<file path="src/rtl/sap1_pkg.sv">
// ============================================================================
// sap1_pkg
// Shared opcode, T-state and control-word bit index constants for the SAP-1.
// Rev 1.0
// ============================================================================
`default_nettype none

package sap1_pkg;

    localparam int OPCODE_W = 4;
    localparam int TS_W     = 6;

    typedef enum logic [OPCODE_W-1:0] {
        OP_LDA = 4'b0000,
        OP_ADD = 4'b0001,
        OP_SUB = 4'b0010,
        OP_AND = 4'b0011,
        OP_OR  = 4'b0100,
        OP_XOR = 4'b0101,
        OP_NOT = 4'b0110,
        OP_OUT = 4'b1110,
        OP_HLT = 4'b1111
    } opcode_e;

    localparam logic [TS_W-1:0] T1 = 6'b000001;
    localparam logic [TS_W-1:0] T2 = 6'b000010;
    localparam logic [TS_W-1:0] T3 = 6'b000100;
    localparam logic [TS_W-1:0] T4 = 6'b001000;
    localparam logic [TS_W-1:0] T5 = 6'b010000;
    localparam logic [TS_W-1:0] T6 = 6'b100000;

    localparam int CW_CP  = 0;
    localparam int CW_EP  = 1;
    localparam int CW_LM  = 2;
    localparam int CW_CE  = 3;
    localparam int CW_LI  = 4;
    localparam int CW_EI  = 5;
    localparam int CW_LA  = 6;
    localparam int CW_EA  = 7;
    localparam int CW_LB  = 8;
    localparam int CW_LO  = 9;
    localparam int CW_EU  = 10;
    localparam int CW_ADD = 11;
    localparam int CW_SUB = 12;
    localparam int CW_AND = 13;
    localparam int CW_OR  = 14;
    localparam int CW_XOR = 15;
    localparam int CW_NOT = 16;
    localparam int CW_W   = 17;

endpackage

`default_nettype wire

</file>
<file path="src/rtl/ring_counter.sv">
// ============================================================================
// ring_counter
// Six-bit one-hot T-state ring with synchronous reset, enable and freeze.
// Rev 1.0
// ============================================================================
`default_nettype none

module ring_counter
    import sap1_pkg::*;
(
    input  logic            clk,
    input  logic            rst,
    input  logic            en,
    input  logic            freeze,
    output logic [TS_W-1:0] state
);

    always_ff @(posedge clk) begin
        if (rst) begin
            state <= T1;
        end else if (en && !freeze) begin
            state <= {state[TS_W-2:0], state[TS_W-1]};
        end
    end

endmodule

`default_nettype wire

</file>
<file path="src/rtl/control_unit.sv">
// ============================================================================
// control_unit
// SAP-1 controller-sequencer: T-state ring, opcode decode, halt flag.
// Optional logic opcodes (AND/OR/XOR/NOT) enabled by SAP1_LOGIC_OPS_EN.
// Rev 1.0
// ============================================================================
`default_nettype none

module control_unit
    import sap1_pkg::*;
#(
    parameter int OPC_W = 4
) (
    input  logic             clk,
    input  logic             rst,
    input  logic             run,
    input  logic [OPC_W-1:0] ir_opcode,
    output logic             Cp,
    output logic             Ep,
    output logic             Lm,
    output logic             CE,
    output logic             Li,
    output logic             Ei,
    output logic             La,
    output logic             Ea,
    output logic             Lb,
    output logic             Lo,
    output logic             Eu,
    output logic             Add,
    output logic             Sub,
    output logic             AndOp,
    output logic             OrOp,
    output logic             XorOp,
    output logic             NotOp,
    output logic             hlt,
    output logic [TS_W-1:0]  t_state
);

    logic            halt_set;
    logic            active;
    logic [CW_W-1:0] cw;

    // The halting edge must also freeze the ring so T4 is held, not T5.
    assign halt_set = run && !hlt && (t_state == T4) && (ir_opcode == OP_HLT);
    assign active   = run && !rst && !hlt;

    ring_counter u_ring (
        .clk    (clk),
        .rst    (rst),
        .en     (run),
        .freeze (hlt | halt_set),
        .state  (t_state)
    );

    always_ff @(posedge clk) begin
        if (rst) begin
            hlt <= 1'b0;
        end else if (halt_set) begin
            hlt <= 1'b1;
        end
    end

    always_comb begin
        cw = '0;
        if (active) begin
            case (t_state)
                T1: begin
                    cw[CW_EP] = 1'b1;
                    cw[CW_LM] = 1'b1;
                end
                T2: cw[CW_CP] = 1'b1;
                T3: begin
                    cw[CW_CE] = 1'b1;
                    cw[CW_LI] = 1'b1;
                end
                T4: begin
                    case (ir_opcode)
                        OP_LDA, OP_ADD, OP_SUB: begin
                            cw[CW_EI] = 1'b1;
                            cw[CW_LM] = 1'b1;
                        end
`ifdef SAP1_LOGIC_OPS_EN
                        OP_AND, OP_OR, OP_XOR: begin
                            cw[CW_EI] = 1'b1;
                            cw[CW_LM] = 1'b1;
                        end
`endif
                        OP_OUT: begin
                            cw[CW_EA] = 1'b1;
                            cw[CW_LO] = 1'b1;
                        end
                        default: ;
                    endcase
                end
                T5: begin
                    case (ir_opcode)
                        OP_LDA: begin
                            cw[CW_CE] = 1'b1;
                            cw[CW_LA] = 1'b1;
                        end
                        OP_ADD, OP_SUB: begin
                            cw[CW_CE] = 1'b1;
                            cw[CW_LB] = 1'b1;
                        end
`ifdef SAP1_LOGIC_OPS_EN
                        OP_AND, OP_OR, OP_XOR: begin
                            cw[CW_CE] = 1'b1;
                            cw[CW_LB] = 1'b1;
                        end
`endif
                        default: ;
                    endcase
                end
                T6: begin
                    case (ir_opcode)
                        OP_ADD: {cw[CW_EU], cw[CW_ADD], cw[CW_LA]} = 3'b111;
                        OP_SUB: {cw[CW_EU], cw[CW_SUB], cw[CW_LA]} = 3'b111;
`ifdef SAP1_LOGIC_OPS_EN
                        OP_AND: {cw[CW_EU], cw[CW_AND], cw[CW_LA]} = 3'b111;
                        OP_OR:  {cw[CW_EU], cw[CW_OR],  cw[CW_LA]} = 3'b111;
                        OP_XOR: {cw[CW_EU], cw[CW_XOR], cw[CW_LA]} = 3'b111;
                        OP_NOT: {cw[CW_EU], cw[CW_NOT], cw[CW_LA]} = 3'b111;
`endif
                        default: ;
                    endcase
                end
                default: ;
            endcase
        end
    end

    assign Cp    = cw[CW_CP];
    assign Ep    = cw[CW_EP];
    assign Lm    = cw[CW_LM];
    assign CE    = cw[CW_CE];
    assign Li    = cw[CW_LI];
    assign Ei    = cw[CW_EI];
    assign La    = cw[CW_LA];
    assign Ea    = cw[CW_EA];
    assign Lb    = cw[CW_LB];
    assign Lo    = cw[CW_LO];
    assign Eu    = cw[CW_EU];
    assign Add   = cw[CW_ADD];
    assign Sub   = cw[CW_SUB];
    assign AndOp = cw[CW_AND];
    assign OrOp  = cw[CW_OR];
    assign XorOp = cw[CW_XOR];
    assign NotOp = cw[CW_NOT];

endmodule

`default_nettype wire

</file>
<file path="config.mk">
export PLATFORM = asap7
export DESIGN_NAME = control_unit
export DESIGN_NICKNAME = d
export VERILOG_FILES = /design/src/rtl/sap1_pkg.sv /design/src/rtl/ring_counter.sv /design/src/rtl/control_unit.sv
export SDC_FILE = /design/constraint.sdc
export NUM_CORES = 1
export LEC_CHECK = 0
export BUFFER_PORTS_ARGS = -buffer_cell BUFx2_ASAP7_75t_R
export CAP_MARGIN = 10
export CELL_PAD_IN_SITES_DETAIL_PLACEMENT = 1
export CELL_PAD_IN_SITES_GLOBAL_PLACEMENT = 1
export CORE_UTILIZATION = 36
export CORNER = WC
export DETAILED_ROUTE_END_ITERATION = 12
export HOLD_SLACK_MARGIN = 8.0
export MAX_ROUTING_LAYER = M5
export PLACE_DENSITY_LB_ADDON = 0.2
export REMOVE_ABC_BUFFERS = 1
export SLEW_MARGIN = 20
export SYNTH_ARGS = -nofsm -noshare
export SYNTH_HDL_FRONTEND = slang
export SYNTH_SLANG_ARGS = --single-unit
</file>
<file path="constraint.sdc">
# times in ps, capacitances in fF
create_clock -name clk -period 400 [get_ports clk]
set_clock_uncertainty 10 [all_clocks]
set_input_delay 40 -clock clk [delete_from_list [all_inputs] [get_ports clk]]
set_output_delay 40 -clock clk [all_outputs]
set_load 1 [all_outputs]
</file>
==> flow_metrics.py <==
metrics = {
    "run_status": {
        "run_status": "finished, violations left",
        "violations": "negative setup slack",
    },
    "floorplan": {
        "total_die_area_sq_um": 53.2,
        "core_region_area_sq_um": 26.9,
        "initial_cell_density_of_the_core_pct": 37.6,
        "num_io_pins": 31,
        "die_height_microns": 7.30,
        "die_x_microns": 7.30,
        "row_count": 19,
    },
    "logic_synthesis": {
        "synth.cell_area_sq_um": 10.1,
        "postSynthRegisterBits": 7,
        "netlist-cell-type-count": 27,
        "syn_avg_cell_area_sq_um": 0.117,
        "synth_area_leader_cell": "DFFHQNx1_ASAP7_75t_R",
        "synthesis.yosys.warnings": 1,
        "synth.yosys.seq_area_share_pct": 20.2,
        "yosys-top-cells-area": "DFFHQNx1_ASAP7_75t_R 20%, OA211x2_ASAP7_75t_R 9.2%, NOR2x1_ASAP7_75t_R 7.8%, BUFx6f_ASAP7_75t_R 7.2%, AND2x2_ASAP7_75t_R 6.1%",
        "share_of_the_synthesized_area_in_the_top_cell_type_pct": 20.2,
        "post_synth_inst_count": 86,
    },
    "setup_path": {
        "critical_path.max_fanout": 5,
        "start_kind": "flip-flop",
        "critical_path.max_stage_delay_ps": 106,
        "path_common_cell": "BUFx3_ASAP7_75t_R",
        "critical_path.cell_chain": "BUFx3, OR4x2, INVx2, OA211x2, BUFx3",
        "worst_ep_arrival_time_ps": 350,
        "rr_worst_depth": 6,
        "path_delay_family": "flip-flops",
        "crit_required_ps": 350,
        "path_class": "reg2out",
        "timing.critical_path.buf_inv": 3,
        "critical-path-slowest-cell": "DFFHQNx1_ASAP7_75t_R",
        "timing.critical_path.to_type": "primary output",
        "stages_on_worst_setup_path": 5,
    },
    "power_and_ir_drop": {
        "cellPowerDensity_nw_per_um2": 3180,
        "sequentialPowerShare_pct": 40.2,
        "power_report.internal_total_uw": 30.9,
        "power_frac_clock_pct": 31.6,
        "switching_share_pct": 29.6,
        "power.net_switching_uw": 13.1,
        "static-leakage-power_nw": 207,
        "max-vdd-ir-drop_v": 0.00132,
        "combPwrFrac_pct": 28.2,
    },
    "finish": {
        "post_layout_nonfiller_instances": 162,
        "final_common_cell": "BUFx2_ASAP7_75t_R",
        "fraction_of_layout_instances_using_a_drive_strength_above_1_pct": 69.4,
        "n_antenna_cell": 0,
        "layout.nets": 132,
        "final_cell_mix": "33 x BUFx2_ASAP7_75t_R, 14 x BUFx3_ASAP7_75t_R, 9 x NOR2x1_ASAP7_75t_R",
        "synth_to_layout_area_growth_pct": 37.7,
    },
    "sta": {
        "max_freq_ghz": 2.50,
        "period_needed_ps": 400,
        "fin_ws_ps": -0.410,
        "worst-slew-pin-transition_ps": 116,
        "rsz0062_at_grt": "true",
        "period_share_pct": 100,
        "max_slew_violations": 0,
        "report.final.setup_viol": 1,
        "final.hold.worst_slack_ps": 35.7,
        "timing.slew.headroom_pct": 63.7,
        "finalHoldViolCount": 0,
    },
    "hold_path": {
        "min_delay_path_depth": 4,
        "hp-class": "in2reg",
    },
    "detailed_routing": {
        "route.antenna.remaining_nets": 0,
        "drt_iter0_markers": 3,
        "dr.pass1.iters": 2,
        "wl_m2_microns": 87,
        "m3RoutedLength_microns": 109,
        "route.m4.wl_microns": 22,
        "route.vias.total": 877,
        "detail_route.drc_violations": 0,
        "routed_via_density": 5.41,
        "route.final.wire_length_microns": 233,
        "route.detailed.wl_per_inst_microns": 1.44,
    },
    "placed_design": {
        "placement.setup.worst_slack_ps": 28.0,
        "post-dp-hpwl_microns": 179,
        "port_buffers": 26,
        "finalWeightedCongestion": 0.541,
        "place_inst": 149,
    },
    "clock_network": {
        "number_of_clock_sinks_seen_by_cts": 7,
        "clk-insertion-delay-late_ps": 55,
        "clkSlewWorstSetupHoldPaths_ps": 24,
        "cts-htree-levels": 1,
        "cts-root-buf": "BUFx2_ASAP7_75t_R",
        "ctsHoldBuffers": 0,
        "cts_made_buffers": 3,
        "clock_tree_from_tritoncts": "done",
        "max-clock-path-buffers": 2,
    },
    "grt": {
        "wire_length_of_the_first_global_routing_pass_microns": 369,
        "globalRoute.totalOverflow": 0,
        "grt_util_all_layers_pct": 7.19,
        "grt_pass1_vias": 873,
        "grt_max_degree": 11,
    },
    "flow_run": {
        "timing.max_cap.violations": 0,
    },
}
## cell families after synthesis
kind of cell	share of synthesized area, %
compound gates	19.8
buf+inv	16.9
flops	20.2
other cells	0.433
simple gates	42.7
## power by group through the flow
stage / Clock, mW / Sequential, mW / Combinational, mW
2_1_floorplan: 0 / 0.0189 / 0.00624
3_3_place_gp: 0 / 0.0185 / 0.0108
3_5_place_dp: 0 / 0.0185 / 0.0109
4_1_cts: 0.0139 / 0.0178 / 0.0118
5_1_grt: 0.0146 / 0.0178 / 0.0132
6_report: 0.0140 / 0.0178 / 0.0125
## worst min-delay path: cells and delay by family
family	cells	cell delay, ps
buffers and inverters	2	40
AO/OA/AOI/OAI	1	12
AND/OR/NAND/NOR	1	30
## worst paths after layout
kind | start | slack [ps] | to
setup reg to reg | u_ring.state[0]$_SDFFE_PP1P_ | 20 | u_ring.state[1]$_SDFFE_PP0P_
hold / removal | rst | 36 | u_ring.state[0]$_SDFFE_PP1P_
hold reg to reg | u_ring.state[0]$_SDFFE_PP1P_ | 128 | u_ring.state[0]$_SDFFE_PP1P_
setup / recovery | u_ring.state[4]$_SDFFE_PP0P_ | -0.4 | La
## cell type report
cell class / count / area [sq um]
multi-input cells: 56 / 6.46
clock buffers: 4 / 0.292
flip-flops and latches: 7 / 2.04
fillers: 214 / 13.0
inverters: 10 / 0.496
tie cells: 4 / 0.175
well taps: 38 / 1.11
repair buffers: 43 / 3.34
## flip-flops by register name, indices dropped and copies added (netlist names)
signal / cells
u_ring.state: 6
hlt: 1
## metal layers
layer  global-route usage [%]  part of all wire [%]
M7                          -                     0
M6                          -                     0
M5                       2.82                   5.6
M4                       2.60                   9.4
M3                       11.1                    47
M2                       10.5                    37
## cell usage after synthesis
master / count
OA211x2_ASAP7_75t_R: 8
OR3x1_ASAP7_75t_R: 1
NAND2x2_ASAP7_75t_R: 1
INVx2_ASAP7_75t_R: 2
NOR2x1_ASAP7_75t_R: 9
OA21x2_ASAP7_75t_R: 1
AND4x1_ASAP7_75t_R: 1
BUFx2_ASAP7_75t_R: 7
NAND2x1_ASAP7_75t_R: 3
NOR3x1_ASAP7_75t_R: 1
OR2x2_ASAP7_75t_R: 1
AND2x2_ASAP7_75t_R: 7
OR4x2_ASAP7_75t_R: 1
BUFx6f_ASAP7_75t_R: 5
AOI21x1_ASAP7_75t_R: 2
AND2x4_ASAP7_75t_R: 1
AND5x2_ASAP7_75t_R: 2
DFFHQNx1_ASAP7_75t_R: 7
AND3x1_ASAP7_75t_R: 3
OAI21x1_ASAP7_75t_R: 1
NAND3x2_ASAP7_75t_R: 1
AO21x2_ASAP7_75t_R: 6
TIELOx1_ASAP7_75t_R: 1
AND4x2_ASAP7_75t_R: 3
INVx1_ASAP7_75t_R: 8
OR4x1_ASAP7_75t_R: 2
AND5x1_ASAP7_75t_R: 1
## through the flow
stage | setup TNS [ps] | utilization, % | power, mW | instance area (sq um)
CTS | -29.8 | 49.8 | 0.0435 | 13.4
global placement | 0 | 46.9 | 0.0293 | 12.6
finish | -0.410 | 51.8 | 0.0442 | 13.9
detailed placement | 0 | 46.9 | 0.0294 | 12.6
floorplan | 0 | - | 0.0252 | 9.00
global route | -38.3 | 51.8 | 0.0456 | 13.9
## what timing repair did
item,in CTS,in global routing
hold endpoints to repair,0,0
pin swaps,2,8
setup endpoints to repair,9,9
setup buffers,5,4
gates resized for setup,6,9
(Power assumes the default switching activity.)
